This run uses the ASAP7 PDK with modified .lib files. The gates' delay, capacitance and power values were changed, so the results differ from those of the original ASAP7. The other PDK files (.lef, .gds, wire RC) are unchanged.

## src/rtl/frog_key_input.sv

```systemverilog
// Frog game key front end: synchronizes four active-low keys and emits one-cycle move pulses with lockout.
// Optional auto-repeat of a held key is built when FROG_KEY_REPEAT_EN is defined.
module frog_key_input #(
    parameter int LOCKOUT       = 4,
    parameter int REPEAT_CYCLES = 16
) (
    input  logic       clk,
    input  logic       reset,
    input  logic [3:0] KEY,
    input  logic       enable,
    output logic       L,
    output logic       R,
    output logic       F,
    output logic       B,
    output logic       busy
);

    typedef enum logic [1:0] {
        DISARMED = 2'd0,
        ARMED    = 2'd1,
        HELD     = 2'd2
    } key_state_t;

    logic [3:0] sync1;
    logic [3:0] sync2;
    logic [3:0] pressed;
    logic [3:0] pressed_d;
    logic [1:0] warm;
    logic       warm_done;
    key_state_t state [4];
    logic [3:0] armed;
    logic [3:0] press_ev;
    logic       allow;
    logic [3:0] win;
    logic [3:0] move;
    logic [3:0] move_next;
    logic [7:0] lock_cnt;

    assign pressed   = ~sync2;
    assign warm_done = (warm == 2'd2);
    assign busy      = (lock_cnt != 8'd0);
    assign allow     = enable && !busy;
    assign press_ev  = pressed & ~pressed_d & armed;

    assign L = move[3];
    assign R = move[2];
    assign F = move[1];
    assign B = move[0];

    // NOTE: every variable driven here gets a default first so no latch is inferred.
    always_comb begin
        armed = '0;
        for (int i = 0; i < 4; i++) begin
            armed[i] = (state[i] == ARMED);
        end
    end

    // Fixed priority L > R > F > B; losers are disarmed by the state update below.
    always_comb begin
        win = '0;
        if (allow) begin
            if (press_ev[3])      win = 4'b1000;
            else if (press_ev[2]) win = 4'b0100;
            else if (press_ev[1]) win = 4'b0010;
            else if (press_ev[0]) win = 4'b0001;
        end
    end

`ifdef FROG_KEY_REPEAT_EN
    logic       rpt_active;
    logic [1:0] rpt_key;
    logic [7:0] rpt_cnt;
    logic [3:0] rpt_mask;
    logic [3:0] changed;
    logic       rpt_cancel;
    logic       rpt_fire;
    logic [1:0] win_idx;

    assign rpt_mask   = 4'b0001 << rpt_key;
    assign changed    = pressed ^ pressed_d;
    // Another key moving, or the owner letting go, ends the repeat run.
    assign rpt_cancel = (|(changed & ~rpt_mask)) || !pressed[rpt_key];
    assign rpt_fire   = rpt_active && !rpt_cancel && allow && (win == 4'b0000)
                        && (rpt_cnt >= 8'(REPEAT_CYCLES - 1));

    always_comb begin
        win_idx = 2'd0;
        if (win[3])      win_idx = 2'd3;
        else if (win[2]) win_idx = 2'd2;
        else if (win[1]) win_idx = 2'd1;
    end

    assign move_next = win | (rpt_fire ? rpt_mask : 4'b0000);

    always_ff @(posedge clk) begin
        if (reset) begin
            rpt_active <= 1'b0;
            rpt_key    <= 2'd0;
            rpt_cnt    <= 8'd0;
        end else if (win != 4'b0000) begin
            rpt_active <= 1'b1;
            rpt_key    <= win_idx;
            rpt_cnt    <= 8'd0;
        end else if (rpt_active && rpt_cancel) begin
            rpt_active <= 1'b0;
            rpt_cnt    <= 8'd0;
        end else if (rpt_fire) begin
            rpt_cnt <= 8'd0;
        end else if (rpt_active && rpt_cnt != 8'hFF) begin
            rpt_cnt <= rpt_cnt + 8'd1;
        end
    end
`else
    assign move_next = win;
`endif

    // NOTE: sequential state uses non-blocking assignments so all flops update from pre-edge values.
    always_ff @(posedge clk) begin
        if (reset) begin
            sync1     <= 4'hF;
            sync2     <= 4'hF;
            pressed_d <= 4'h0;
            warm      <= 2'd0;
            move      <= 4'h0;
            lock_cnt  <= 8'd0;
            for (int i = 0; i < 4; i++) begin
                state[i] <= DISARMED;
            end
        end else begin
            sync1     <= KEY;
            sync2     <= sync1;
            pressed_d <= pressed;
            move      <= move_next;
            if (!warm_done) begin
                warm <= warm + 2'd1;
            end

            if (move_next != 4'h0) begin
                lock_cnt <= 8'(LOCKOUT);
            end else if (lock_cnt != 8'd0) begin
                lock_cnt <= lock_cnt - 8'd1;
            end

            // Arming waits until the synchronizer holds real samples, so a key held through reset stays disarmed.
            for (int i = 0; i < 4; i++) begin
                case (state[i])
                    DISARMED: if (warm_done && !pressed[i]) state[i] <= ARMED;
                    ARMED:    if (press_ev[i])              state[i] <= HELD;
                    HELD:     if (!pressed[i])              state[i] <= ARMED;
                    default:                                state[i] <= DISARMED;
                endcase
            end
        end
    end

endmodule

```

## config.mk

```make
export PLATFORM = asap7
export DESIGN_NAME = frog_key_input
export DESIGN_NICKNAME = d
export VERILOG_FILES = /design/src/rtl/frog_key_input.sv
export SDC_FILE = /design/constraint.sdc
export NUM_CORES = 1
export LEC_CHECK = 0
export ABC_AREA = 1
export BC_NLDM_LIB_FILES = /design/modified/asap7sc7p5t_AO_RVT_FF_nldm_211120.lib /design/modified/asap7sc7p5t_INVBUF_RVT_FF_nldm_220122.lib /design/modified/asap7sc7p5t_OA_RVT_FF_nldm_211120.lib /design/modified/asap7sc7p5t_SIMPLE_RVT_FF_nldm_211120.lib /design/modified/asap7sc7p5t_SEQ_RVT_FF_nldm_220123.lib
export BUFFER_PORTS_ARGS = -buffer_cell BUFx2_ASAP7_75t_R
export CAP_MARGIN = 5
export CORE_MARGIN = 1
export CORE_UTILIZATION = 45
export CORNER = BC
export CTS_CLUSTER_DIAMETER = 10
export DETAILED_ROUTE_END_ITERATION = 7
export GPL_TIMING_DRIVEN = 1
export SKIP_LAST_GASP = 1
export SLEW_MARGIN = 20
export SYNTH_ARGS = -nofsm -noshare
export SYNTH_HDL_FRONTEND = slang
export SYNTH_SLANG_ARGS = --single-unit
```

## constraint.sdc

```tcl
# times in ps, capacitances in fF
create_clock -name clk -period 320 [get_ports clk]
set_input_delay 32 -clock clk [delete_from_list [all_inputs] [get_ports clk]]
set_output_delay 32 -clock clk [all_outputs]
set_load 10 [all_outputs]
```

## asap7_excerpts/config.mk

```make
# From asap7/config.mk (excerpt)
# The design's config.mk overrides what is set with ?=.
export DONT_USE_CELLS          = *x1p*_ASAP7* *xp*_ASAP7*
export DONT_USE_CELLS          += SDF* ICG*
export IO_PLACER_H             ?= M4
export IO_PLACER_V             ?= M5
export MIN_ROUTING_LAYER       ?= M2
export MIN_CLK_ROUTING_LAYER   ?= M4
export MAX_ROUTING_LAYER       ?= M7
```

## asap7_excerpts/tech.lef

```lef
# From asap7/lef/asap7_tech_1x_201209.lef (excerpt)
LAYER M2
  TYPE ROUTING ;
  DIRECTION HORIZONTAL ;
  WIDTH 0.018 ;
  PITCH 0.045 0.036 ;
END M2
LAYER M3
  TYPE ROUTING ;
  DIRECTION VERTICAL ;
  PITCH 0.036 ;
  WIDTH 0.018 ;
END M3
LAYER M4
  TYPE ROUTING ;
  DIRECTION HORIZONTAL ;
  PITCH 0.048 ;
  WIDTH 0.024 ;
END M4
LAYER M5
  TYPE ROUTING ;
  DIRECTION VERTICAL ;
  PITCH 0.048 ;
  WIDTH 0.024 ;
END M5
LAYER M6
  TYPE ROUTING ;
  DIRECTION HORIZONTAL ;
  PITCH 0.064 ;
  WIDTH 0.032 ;
END M6
LAYER M7
  TYPE ROUTING ;
  DIRECTION VERTICAL ;
  PITCH 0.064 ;
  WIDTH 0.032 ;
  TYPE ROUTING ;
  DIRECTION VERTICAL ;
END M7
# From asap7/lef/asap7sc7p5t_28_R_1x_220121a.lef (excerpt)
SITE asap7sc7p5t
  CLASS CORE ;
  SIZE 0.054 BY 0.270 ;
END asap7sc7p5t
```

## asap7_excerpts/setRC.tcl

```tcl
# From asap7/setRC.tcl (excerpt)
# kohm/um and fF/um, for estimates until the routed wires are extracted.
set_layer_rc -layer M2 -resistance 4.62311E-02 -capacitance 1.84542E-01
set_layer_rc -layer M3 -resistance 3.63251E-02 -capacitance 1.53955E-01
set_layer_rc -layer M4 -resistance 2.03083E-02 -capacitance 1.89434E-01
set_layer_rc -layer M5 -resistance 1.93005E-02 -capacitance 1.71593E-01
set_layer_rc -layer M6 -resistance 1.18619E-02 -capacitance 1.76146E-01
set_layer_rc -layer M7 -resistance 1.25311E-02 -capacitance 1.47030E-01
set_wire_rc -signal -resistance 3.23151E-02 -capacitance 1.73323E-01
set_wire_rc -clock -resistance 5.13971E-02 -capacitance 1.44549E-01
```

## asap7_excerpts/modified/cells.lib

```liberty
/* modified .lib (not the original values) */
/* Excerpt of the modified library that the flow read. Cells: for some kinds of gate, the type with
   the most total area after synthesis. Some cells of the worst setup path after layout are
   included. Delay tables are given for some arcs of that path, cut to the rows and columns near its
   slews and loads. Further tables are examples, with their first few index points only. Units and
   nominal conditions, the same in each file, are given once. Other cells, attributes and tables are
   omitted. */
/* /design/modified/asap7sc7p5t_AO_RVT_FF_nldm_211120.lib (modified) */
library (asap7sc7p5t_AO_RVT_FF_nldm_211120) {
  delay_model : table_lookup;
  capacitive_load_unit (1,ff);
  leakage_power_unit : "1pW";
  time_unit : "1ps";
  voltage_unit : "1V";
  nom_voltage : 0.77;
  lu_table_template (delay_template_7x7_x1) {
    variable_1 : input_net_transition;
    variable_2 : total_output_net_capacitance;
  }
  cell (AO21x1_ASAP7_75t_R) {
    area : 0.08748;
    leakage_power () {
      value : 91.0368;
    }
    pin (Y) {
      direction : output;
      function : "(A1 * A2) + (B)";
      max_capacitance : 46.08;
      timing () {
        related_pin : "A1";
        timing_sense : positive_unate;
        timing_type : combinational;
        cell_rise (delay_template_7x7_x1) {
          index_1 ("5, 10");
          index_2 ("0.72, 1.44, 2.88");
          values ( \
            "18.7044, 22.1549, 28.3354", \
            "20.0362, 23.4924, 29.6646" \
          );
        }
      }
    }
    pin (A1) {
      direction : input;
      capacitance : 0.533207;
      rise_capacitance : 0.533207;
      fall_capacitance : 0.525973;
    }
    pin (A2) {
      direction : input;
      capacitance : 0.545389;
      rise_capacitance : 0.545389;
      fall_capacitance : 0.545241;
    }
    pin (B) {
      direction : input;
      capacitance : 0.545638;
      rise_capacitance : 0.539063;
      fall_capacitance : 0.545638;
    }
  }
}
/* /design/modified/asap7sc7p5t_INVBUF_RVT_FF_nldm_220122.lib (modified) */
library (asap7sc7p5t_INVBUF_RVT_FF_nldm_211120) {
  lu_table_template (delay_template_7x7_x1) {
    variable_1 : input_net_transition;
    variable_2 : total_output_net_capacitance;
  }
  cell (BUFx2_ASAP7_75t_R) {
    area : 0.0729;
    pin (Y) {
      direction : output;
      function : "A";
      max_capacitance : 92.16;
      timing () {
        related_pin : "A";
        timing_sense : positive_unate;
        timing_type : combinational;
        cell_rise (delay_template_7x7_x1) {
          index_1 ("20, 40, 80");
          index_2 ("2.88, 5.76, 11.52, 23.04");
          values ( \
            "25.9963, 31.4812, 41.8762, 62.3266", \
            "31.0666, 36.5695, 47.0637, 67.5231", \
            "37.656, 43.2876, 53.7041, 74.288" \
          );
        }
      }
    }
    pin (A) {
      direction : input;
      capacitance : 0.571272;
      rise_capacitance : 0.571272;
      fall_capacitance : 0.570939;
    }
  }
  cell (BUFx3_ASAP7_75t_R) {
    area : 0.08748;
    leakage_power () {
      value : 163.081;
    }
    pin (Y) {
      direction : output;
      function : "A";
      max_capacitance : 92.16;
    }
    pin (A) {
      direction : input;
      capacitance : 0.686578;
      rise_capacitance : 0.686432;
      fall_capacitance : 0.686578;
    }
  }
  cell (INVx1_ASAP7_75t_R) {
    area : 0.04374;
    leakage_power () {
      value : 33.9208;
    }
    pin (Y) {
      direction : output;
      function : "!A";
      max_capacitance : 46.08;
      timing () {
        related_pin : "A";
        timing_sense : negative_unate;
        timing_type : combinational;
        cell_rise (delay_template_7x7_x1) {
          index_1 ("5, 10");
          index_2 ("0.72, 1.44, 2.88");
          values ( \
            "7.97949, 11.0136, 16.9548", \
            "10.2503, 13.5972, 19.5117" \
          );
        }
      }
    }
    pin (A) {
      direction : input;
      capacitance : 0.55381;
      rise_capacitance : 0.553779;
      fall_capacitance : 0.55381;
    }
  }
}
/* /design/modified/asap7sc7p5t_OA_RVT_FF_nldm_211120.lib (modified) */
library (asap7sc7p5t_OA_RVT_FF_nldm_211120) {
  lu_table_template (delay_template_7x7_x1) {
    variable_1 : input_net_transition;
    variable_2 : total_output_net_capacitance;
  }
  power_lut_template (power_template_7x7_x1) {
    variable_1 : input_transition_time;
    variable_2 : total_output_net_capacitance;
  }
  cell (OAI21x1_ASAP7_75t_R) {
    area : 0.11664;
    leakage_power () {
      value : 124.541;
    }
    pin (Y) {
      direction : output;
      function : "(!A1 * !A2) + (!B)";
      max_capacitance : 46.08;
      timing () {
        related_pin : "A1";
        timing_sense : negative_unate;
        timing_type : combinational;
        cell_rise (delay_template_7x7_x1) {
          index_1 ("5, 10");
          index_2 ("0.72, 1.44");
          values ( \
            "7.31914, 9.15844", \
            "8.76434, 10.5748" \
          );
        }
      }
      internal_power () {
        related_pin : "B";
        when : "(!A1 * A2)";
        rise_power (power_template_7x7_x1) {
          index_1 ("5, 10, 20");
          index_2 ("0.72, 1.44");
          values ( \
            "0.63663, 0.64894", \
            "0.621882, 0.62931", \
            "0.622058, 0.627695" \
          );
        }
      }
    }
    pin (A1) {
      direction : input;
      capacitance : 1.16486;
      rise_capacitance : 1.16486;
      fall_capacitance : 1.15142;
    }
    pin (A2) {
      direction : input;
      capacitance : 1.01418;
      rise_capacitance : 1.01295;
      fall_capacitance : 1.01418;
    }
    pin (B) {
      direction : input;
      capacitance : 1.29616;
      rise_capacitance : 1.29557;
      fall_capacitance : 1.29616;
    }
  }
}
/* /design/modified/asap7sc7p5t_SIMPLE_RVT_FF_nldm_211120.lib (modified) */
library (asap7sc7p5t_SIMPLE_RVT_FF_nldm_250407) {
  lu_table_template (delay_template_7x7) {
    variable_1 : input_net_transition;
    variable_2 : total_output_net_capacitance;
  }
  power_lut_template (power_template_7x7) {
    variable_1 : input_transition_time;
    variable_2 : total_output_net_capacitance;
  }
  cell (AND3x1_ASAP7_75t_R) {
    area : 0.08748;
    cell_leakage_power : 45.1376;
    leakage_power () {
      value : 45.1376;
    }
    pin (Y) {
      direction : output;
      function : "(A * B * C)";
      max_capacitance : 46.08;
      timing () {
        related_pin : "A";
        timing_sense : positive_unate;
        timing_type : combinational;
        cell_rise (delay_template_7x7) {
          index_1 ("5, 10, 20");
          index_2 ("0.72, 1.44");
          values ( \
            "18.9206, 21.9957", \
            "20.429, 23.487", \
            "23.419, 26.493" \
          );
        }
      }
    }
    pin (A) {
      direction : input;
      capacitance : 0.705588;
      rise_capacitance : 0.704616;
      fall_capacitance : 0.705588;
    }
    pin (B) {
      direction : input;
      capacitance : 0.661443;
      rise_capacitance : 0.661443;
      fall_capacitance : 0.649378;
    }
    pin (C) {
      direction : input;
      capacitance : 0.69705;
      rise_capacitance : 0.69705;
      fall_capacitance : 0.684156;
    }
  }
  cell (NAND2x1_ASAP7_75t_R) {
    area : 0.08748;
    cell_leakage_power : 57.688;
    leakage_power () {
      value : 57.688;
    }
    pin (Y) {
      direction : output;
      function : "(!A) + (!B)";
      max_capacitance : 46.08;
      internal_power () {
        related_pin : "B";
        rise_power (power_template_7x7) {
          index_1 ("5, 10");
          index_2 ("0.72, 1.44");
          values ( \
            "0.33928, 0.370942", \
            "0.309443, 0.336914" \
          );
        }
      }
    }
    pin (A) {
      direction : input;
      capacitance : 1.13293;
      rise_capacitance : 1.13293;
      fall_capacitance : 1.09758;
    }
    pin (B) {
      direction : input;
      capacitance : 1.13458;
      rise_capacitance : 1.13289;
      fall_capacitance : 1.13458;
    }
  }
  cell (NAND2x2_ASAP7_75t_R) {
    area : 0.1458;
    pin (Y) {
      direction : output;
      function : "(!A) + (!B)";
      max_capacitance : 92.16;
      timing () {
        related_pin : "A";
        timing_sense : negative_unate;
        timing_type : combinational;
        cell_rise (delay_template_7x7) {
          index_1 ("10, 20, 40, 80");
          index_2 ("2.88, 5.76, 11.52");
          values ( \
            "10.6958, 14.4007, 21.6612", \
            "13.7756, 17.6409, 24.9241", \
            "18.3321, 23.3724, 31.506", \
            "24.9568, 31.5829, 42.24" \
          );
        }
      }
    }
    pin (A) {
      direction : input;
      capacitance : 2.20404;
      rise_capacitance : 2.20404;
      fall_capacitance : 2.138;
    }
    pin (B) {
      direction : input;
      capacitance : 2.33285;
      rise_capacitance : 2.32885;
      fall_capacitance : 2.33285;
    }
  }
  cell (NOR2x2_ASAP7_75t_R) {
    area : 0.1458;
    cell_leakage_power : 73.3986;
    leakage_power () {
      value : 73.3986;
    }
    pin (Y) {
      direction : output;
      function : "(!A * !B)";
      max_capacitance : 92.16;
      timing () {
        related_pin : "A";
        timing_sense : negative_unate;
        timing_type : combinational;
        cell_fall (delay_template_7x7) {
          index_1 ("20, 40, 80");
          index_2 ("2.88, 5.76, 11.52, 23.04");
          values ( \
            "22.2642, 28.8783, 40.6048, 63.6936", \
            "28.7425, 37.3245, 51.2839, 74.7556", \
            "37.3664, 48.6592, 66.9655, 95.7564" \
          );
        }
      }
    }
    pin (A) {
      direction : input;
      capacitance : 1.83423;
      rise_capacitance : 1.77374;
      fall_capacitance : 1.83423;
    }
    pin (B) {
      direction : input;
      capacitance : 1.93712;
      rise_capacitance : 1.93712;
      fall_capacitance : 1.93345;
    }
  }
  cell (OR2x2_ASAP7_75t_R) {
    area : 0.08748;
    cell_leakage_power : 103.595;
    leakage_power () {
      value : 103.595;
    }
    pin (Y) {
      direction : output;
      function : "(A) + (B)";
      max_capacitance : 92.16;
      timing () {
        related_pin : "A";
        timing_sense : positive_unate;
        timing_type : combinational;
        cell_rise (delay_template_7x7) {
          index_1 ("5, 10");
          index_2 ("1.44, 2.88");
          values ( \
            "17.9975, 20.9651", \
            "19.9639, 22.9239" \
          );
        }
      }
    }
    pin (A) {
      direction : input;
      capacitance : 0.643013;
      rise_capacitance : 0.628892;
      fall_capacitance : 0.643013;
    }
    pin (B) {
      direction : input;
      capacitance : 0.640687;
      rise_capacitance : 0.640687;
      fall_capacitance : 0.640048;
    }
  }
}
/* /design/modified/asap7sc7p5t_SEQ_RVT_FF_nldm_220123.lib (modified) */
library (asap7sc7p5t_SEQ_RVT_FF_nldm_220123) {
  lu_table_template (delay_template_7x7) {
    variable_1 : input_net_transition;
    variable_2 : total_output_net_capacitance;
  }
  power_lut_template (passive_power_template_7x1) {
    variable_1 : input_transition_time;
  }
  cell (DFFHQNx1_ASAP7_75t_R) {
    area : 0.2916;
    leakage_power () {
      value : 162.754;
    }
    pin (QN) {
      direction : output;
      function : "IQN";
      max_capacitance : 46.08;
      timing () {
        related_pin : "CLK";
        timing_sense : non_unate;
        timing_type : rising_edge;
        cell_fall (delay_template_7x7) {
          index_1 ("10, 20, 40");
          index_2 ("2.88, 5.76, 11.52");
          values ( \
            "40.0784, 48.3172, 62.0467", \
            "42.5986, 50.8401, 64.5978", \
            "46.2441, 54.4854, 68.2334" \
          );
        }
      }
    }
    pin (CLK) {
      direction : input;
      capacitance : 0.475029;
      rise_capacitance : 0.470879;
      fall_capacitance : 0.475029;
      internal_power () {
        when : "(!D * !QN)";
        fall_power (passive_power_template_7x1) {
          index_1 ("5, 10");
          values ( \
            "1.1679, 1.15847" \
          );
        }
      }
    }
    pin (D) {
      direction : input;
      capacitance : 0.565429;
      rise_capacitance : 0.565429;
      fall_capacitance : 0.563523;
    }
    ff (IQN,IQNN) {
      clocked_on : "CLK";
      next_state : "!D";
    }
  }
}
```

# results with the modified .lib
Word level (Yosys, flattened, before mapping) --
Memory sizes are Yosys's and may differ from the RTL's. Cells that the tools add are included.
Word-level totals: flip-flop bits (word level) 26, bits in latches 0, bits in writable memories 8, memory bits (read-only) 0, output and inout bits 5, memories kept 1
Memories:
- state | words 4, width 2, rd ports 4, clocked after memory_dff 0, write ports 4, line 30 | key_state_t state [4];
Cells by class: $add $sub $neg 2, $mul 0, div/mod/pow operators 0, magnitude comparators 0, equal/unequal tests 9, shift operators 0, multiplexer cells 85, bitwise operators 20, reduce and logical (&&, ||, !) cells 22
Operators by type and width (count):
- 1-bit 2-to-1 mux | 63
- 2-bit 2-to-1 mux | 17
- 1-bit OR | 16
- 3-bit OR reduction | 4
- 2-bit == test, second input constant | 5
- 3-bit 2-to-1 mux | 3
- 4-bit AND | 2
- 2-bit by 1-bit == test with 1-bit output, second input constant | 4
- 2-bit zero test | 4
- 4-bit 2-to-1 mux | 2
- 4-bit inverter | 2
- 8-bit nonzero test | 1
- 8-bit by 1-bit subtractor with 8-bit output, second input constant | 1
- 1-bit logical AND | 5
- 1-bit zero test | 5
- 4-bit nonzero test | 1
- 2-bit by 1-bit adder with 2-bit output, second input constant | 1
- 2-bit nonzero test | 1
- 2-bit OR reduction | 1

Longest topological paths before layout --
depth after elaboration 11, mapped depth 7

Least setup slack after synthesis --
Ideal clock, no wire load.
path type reg-to-reg, from register lock_cnt[0], to register lock_cnt[2], library setup time 14.3 ps, arrival time 166.3 ps, data required time 305.7 ps, path slack 139.4 ps, cell stages (with the launch flop) 8, path buffers 0, cell sequence DFFHQNx1 NAND2x2 NOR2x2 NAND2x2 NAND3x1 OAI21x1 NAND2x1 INVx1
Between the ends: longest elaborated chain between the ends 6
RTL lines:
- from (decl) | line 37 | logic [7:0] lock_cnt;
- from (signal assigned) | line 139 | lock_cnt <= 8'(LOCKOUT);
- from (signal assigned) | line 141 | lock_cnt <= lock_cnt - 8'd1;
- 8-bit nonzero test (*) | line 41 | assign busy = (lock_cnt != 8'd0);
- named net busy | line 15 | output logic busy
- 1-bit zero test | line 42 | assign allow = enable && !busy;
- 1-bit logical AND | line 42
- 4-bit 2-to-1 mux | line 61 | if (allow) begin
- 4-bit nonzero test | line 138 | if (move_next != 4'h0) begin
- 3-bit 2-to-1 mux / 2-bit nonzero test (equally long branches)
The timed path passes the listed nets; every way through them passes the cells marked *. The select of a mux whose other input is x is not followed. A chain may end at the register's enable or synchronous reset.

Final worst setup path --
from register lock_cnt[0], to output port busy
Between the ends: longest elaborated chain between the ends 1
RTL lines (line):
- 8-bit nonzero test | 41
- to (decl) | 15
Every way passes these cells.

Use of the excerpt's cells after synthesis --
Instances and area:
- DFFHQNx1 | count 34, total area 9.914 µm²
- NAND2x1 | count 34, total area 2.974 µm²
- OAI21x1 | count 13, total area 1.516 µm²
- NOR2x2 | count 10, total area 1.458 µm²
- INVx1 | count 28, total area 1.225 µm²
- NAND2x2 | count 6, total area 0.875 µm²
- AO21x1 | count 9, total area 0.787 µm²
- OR2x2 | count 4, total area 0.350 µm²
- AND3x1 | count 2, total area 0.175 µm²
- BUFx3 | count 2, total area 0.175 µm²
- BUFx2 | count 1, total area 0.073 µm²
- types not in the excerpt (15) | count 31, total area 3.528 µm²
- total | count 174, total area 23.051 µm²

Slew, load and delay along the final worst setup path --
Loads are pin plus wire capacitance. Wire resistance can move a delay away from a plain table lookup.
Launch: path type reg-to-output, launch clock arrival 49.4 ps
Arc by arc:
- DFFHQNx1 | pins CLK->QN, edge in and out rise->fall, wire delay to the input 0.0 ps, input slew 27.5 ps, load 4.53 fF, cell delay 48.5 ps, output arrival 97.9 ps
- NAND2x2 | pins A->Y, edge in and out fall->rise, wire delay to the input 0.5 ps, input slew 31.9 ps, load 3.75 fF, cell delay 17.8 ps, output arrival 116.2 ps
- NOR2x2 | pins A->Y, edge in and out rise->fall, wire delay to the input 0.2 ps, input slew 20.2 ps, load 8.76 fF, cell delay 34.7 ps, output arrival 151.1 ps
- NAND2x2 | pins A->Y, edge in and out fall->rise, wire delay to the input 0.7 ps, input slew 48.7 ps, load 8.84 fF, cell delay 29.3 ps, output arrival 181.2 ps
- BUFx2 | pins A->Y, edge in and out rise->rise, wire delay to the input 0.7 ps, input slew 38.2 ps, load 10.11 fF, cell delay 43.5 ps, output arrival 225.4 ps
End of the path: arrival time 226.3 ps, data required time 288.0 ps, path slack 61.7 ps

# results with the modified .lib
==> metrics.yaml <==
drt:
  drt_wl_total_um: 290
  post_drt_wl_per_cell_um: 1.19
  drtAntennaViolNets: 0
  wl_m4_um: 14
  drt_iter0_markers: 19
  wl_m3_um: 155
  viasPerCell: 5.19
  drc: 0
  wl_m2_um: 111
  num_vias: 1266
  first_pass_iters: 3
pwr:
  netSwitchingPower_uw: 261
  pwr-share-clk: 0.110
  p_sw_frac: 0.346
  p_per_area_mw_per_mm2: 29200
  combPwrFrac: 0.429
  p_int_uw: 494
  seq_power_share: 0.461
  peakVddDrop_v: 0.00441
  p_leak_uw: 0.0153
yosys:
  synthAdderAreaFrac: 0
  syn_area_um2: 23.1
  synth.area.top_cells: "DFFHQNx1 (43%), NAND2x1 (13%), OAI21x1 (6.6%), NOR2x2 (6.3%), INVx1 (5.3%)"
  synth-seq-area-share: 0.430
  yosys-top-cells-count: "DFFHQNx1 (34), NAND2x1 (34), INVx1 (28)"
  yosys.area.top_type_share: 0.430
  synth_ff_type: "DFFHQNx1"
  syn_avg_cell_area_um2: 0.132
  ys_warn_count: 1
  ys_ff_latch: 34
  synth.distinct_cells: 26
  synth_fp_nets: 181
  syn_inst: 174
  yosysTopAreaCell: "DFFHQNx1"
  synthArstFlopShare: 0
  synth-compound-area-share: 0.148
  synthXorXnorAreaFrac: 0
  synth_comb_area_leader: "simple AND/OR/NAND/NOR gates"
  synth_simple_gate_area_share: 0.346
finish:
  area_growth_pct: 12.2
  fin_nets: 199
  final_layout_size_suffix_gt1_frac: 0.255
  seq_area_um2: 9.91
  n_antenna_cell: 0
  multi_input_area_um2: 11.4
  n_fill_cell: 266
  fin_area_um2: 25.9
sta:
  max_slew_margin: 0.728
  setup_viol: 0
  finalClockSkew_ps: 3.85
  finalHoldViolCount: 0
  final.period_utilization: 0.807
  fin_tns_setup_ps: 0
  period_needed_ps: 258
  rsz0062_at_grt: "false"
  fmax_ghz: 3.87
  slew_viol_final: 0
  worst_pin_slew_ps: 87.0
floorplan:
  initial_core_util: 0.461
  die_w_um: 9.16
  io_pins: 12
  die_h_um: 9.16
  rows: 26
  die_area_um2: 83.9
  core_area_um2: 50.0
placement:
  numPortBuffers: 11
  place_congestion: 0.525
  place_area_um2: 25.3
  dp_hpwl_um: 232
cts:
  clk_latency_ps: 50
  cts_buffer_depth: 2
  clk_pin_slew_worst_paths_ps: 27
  hold_buffers: 0
  cts-buffers-inserted: 5
  postCtsSetupRepairBufs: 0
  cts-resized-gates: 0
  root_buffer: "BUFx2"
  cts_tree: "done"
  htreeDepth: 2
  cts_num_sinks: 34
global_routing:
  grt_busiest_layer: "M3"
  gr-usage-m2: 0.0900
  grt_pass1_vias: 1328
  gr-usage-m3: 0.104
  grt.overflow.total: 0
  grt_max_degree: 21
  grt_use_total: 0.0480
  grt_first_pass_wirelength_um: 530
  m4_usage: 0.0196
job:
  cap_violations: 0
setup_path:
  path_max_fanout: 7
  crit_type: "reg2out"
  crit_required_ps: 288
  cp_data_arrival_time_ps: 226
  critPathLaunchType: "flip-flop"
  cp-end-kind: "output pin"
hold_path:
  hp-class: "in2reg"
run_status:
  status: "finished, final reports clean"
-- power groups by stage --
| stage | clock [uW] | combinational (uW) | sequential [uW] |
|---|---|---|---|
| floorplan | 0 | 299 | 357 |
| global placement | 0 | 324 | 359 |
| detailed placement | 0 | 326 | 359 |
| CTS | 85.9 | 327 | 348 |
| global route | 90.0 | 339 | 350 |
| finish | 83.4 | 324 | 348 |
-- routing by layer --
metal	vias to the layer above	share of wire
M2	655	0.38
M3	28	0.53
M7	-	0
M5	0	0.028
M4	9	0.048
M6	0	0
M1	574	-
-- cells by family after synthesis --
group | count (synthesis)
buf+inv | 35
simple gates | 74
compound gates | 31
flops | 34
-- flip-flops by register name (all words and copies together) (netlist names) --
signal and cells:
lock_cnt 8, warm 2, sync1 4, sync2 4, state 8, pressed_d 4
move 4
-- path summary, 6_finish.rpt --
path | start | slack, ps | end | cells past startpoint
max reg2reg | lock_cnt[0] | 124 | lock_cnt[1] | 5
min reg2reg | sync1[2] | 28 | sync2[2] | 1
max | lock_cnt[0] | 62 | busy | 4
min | KEY[1] | 3 | sync1[1] | 2
-- area by class of cell --
class / instances / share of cell area
Multi-Input combinational cell: 105 / 0.440
Sequential cell: 34 / 0.383
Tap cell: 52 / 0.0586
Inverter: 32 / 0.0581
Timing Repair Buffer: 14 / 0.0423
Clock buffer: 5 / 0.0141
Clock inverter: 2 / 0.00338
-- cells in the final DEF, fill, tap and decap left out --
master and count:
OR3x1 3, BUFx6f 1, NAND3x2 1, INVx3 1
AND3x1 2, OAI21x1 13, OA21x2 2, AND4x1 1
OA211x2 2, NOR2x1 6, NAND3x1 2, BUFx2 18
NOR2x2 10, AND4x2 1, INVx2 2, NAND2x1 34
AO21x1 9, OAI22x1 3, OR4x1 2, AOI21x1 2
NOR3x1 2, INVx4 1, OR2x2 4, INVx1 30
NAND2x2 6, DFFHQNx1 34
-- metrics by stage --
stage	power (uW)	std cells	setup slack (ps)	hold WS (ps)	utilization
after floorplan	656	174	139	28.3	-
after global placement	683	235	99.4	28.5	0.505
after detailed placement	685	235	96.5	28.7	0.505
after CTS	761	242	60.0	1.26	0.514
after global routing	779	244	50.2	0.201	0.517
final	756	244	61.7	3.17	0.517
-- worst max-delay path, stage by stage (launching register included) --
cell	delay (ps)
DFFHQNx1	48
NAND2x2	18
NOR2x2	35
NAND2x2	29
BUFx2	44
No activity file was read; power rests on OpenSTA's default activity.
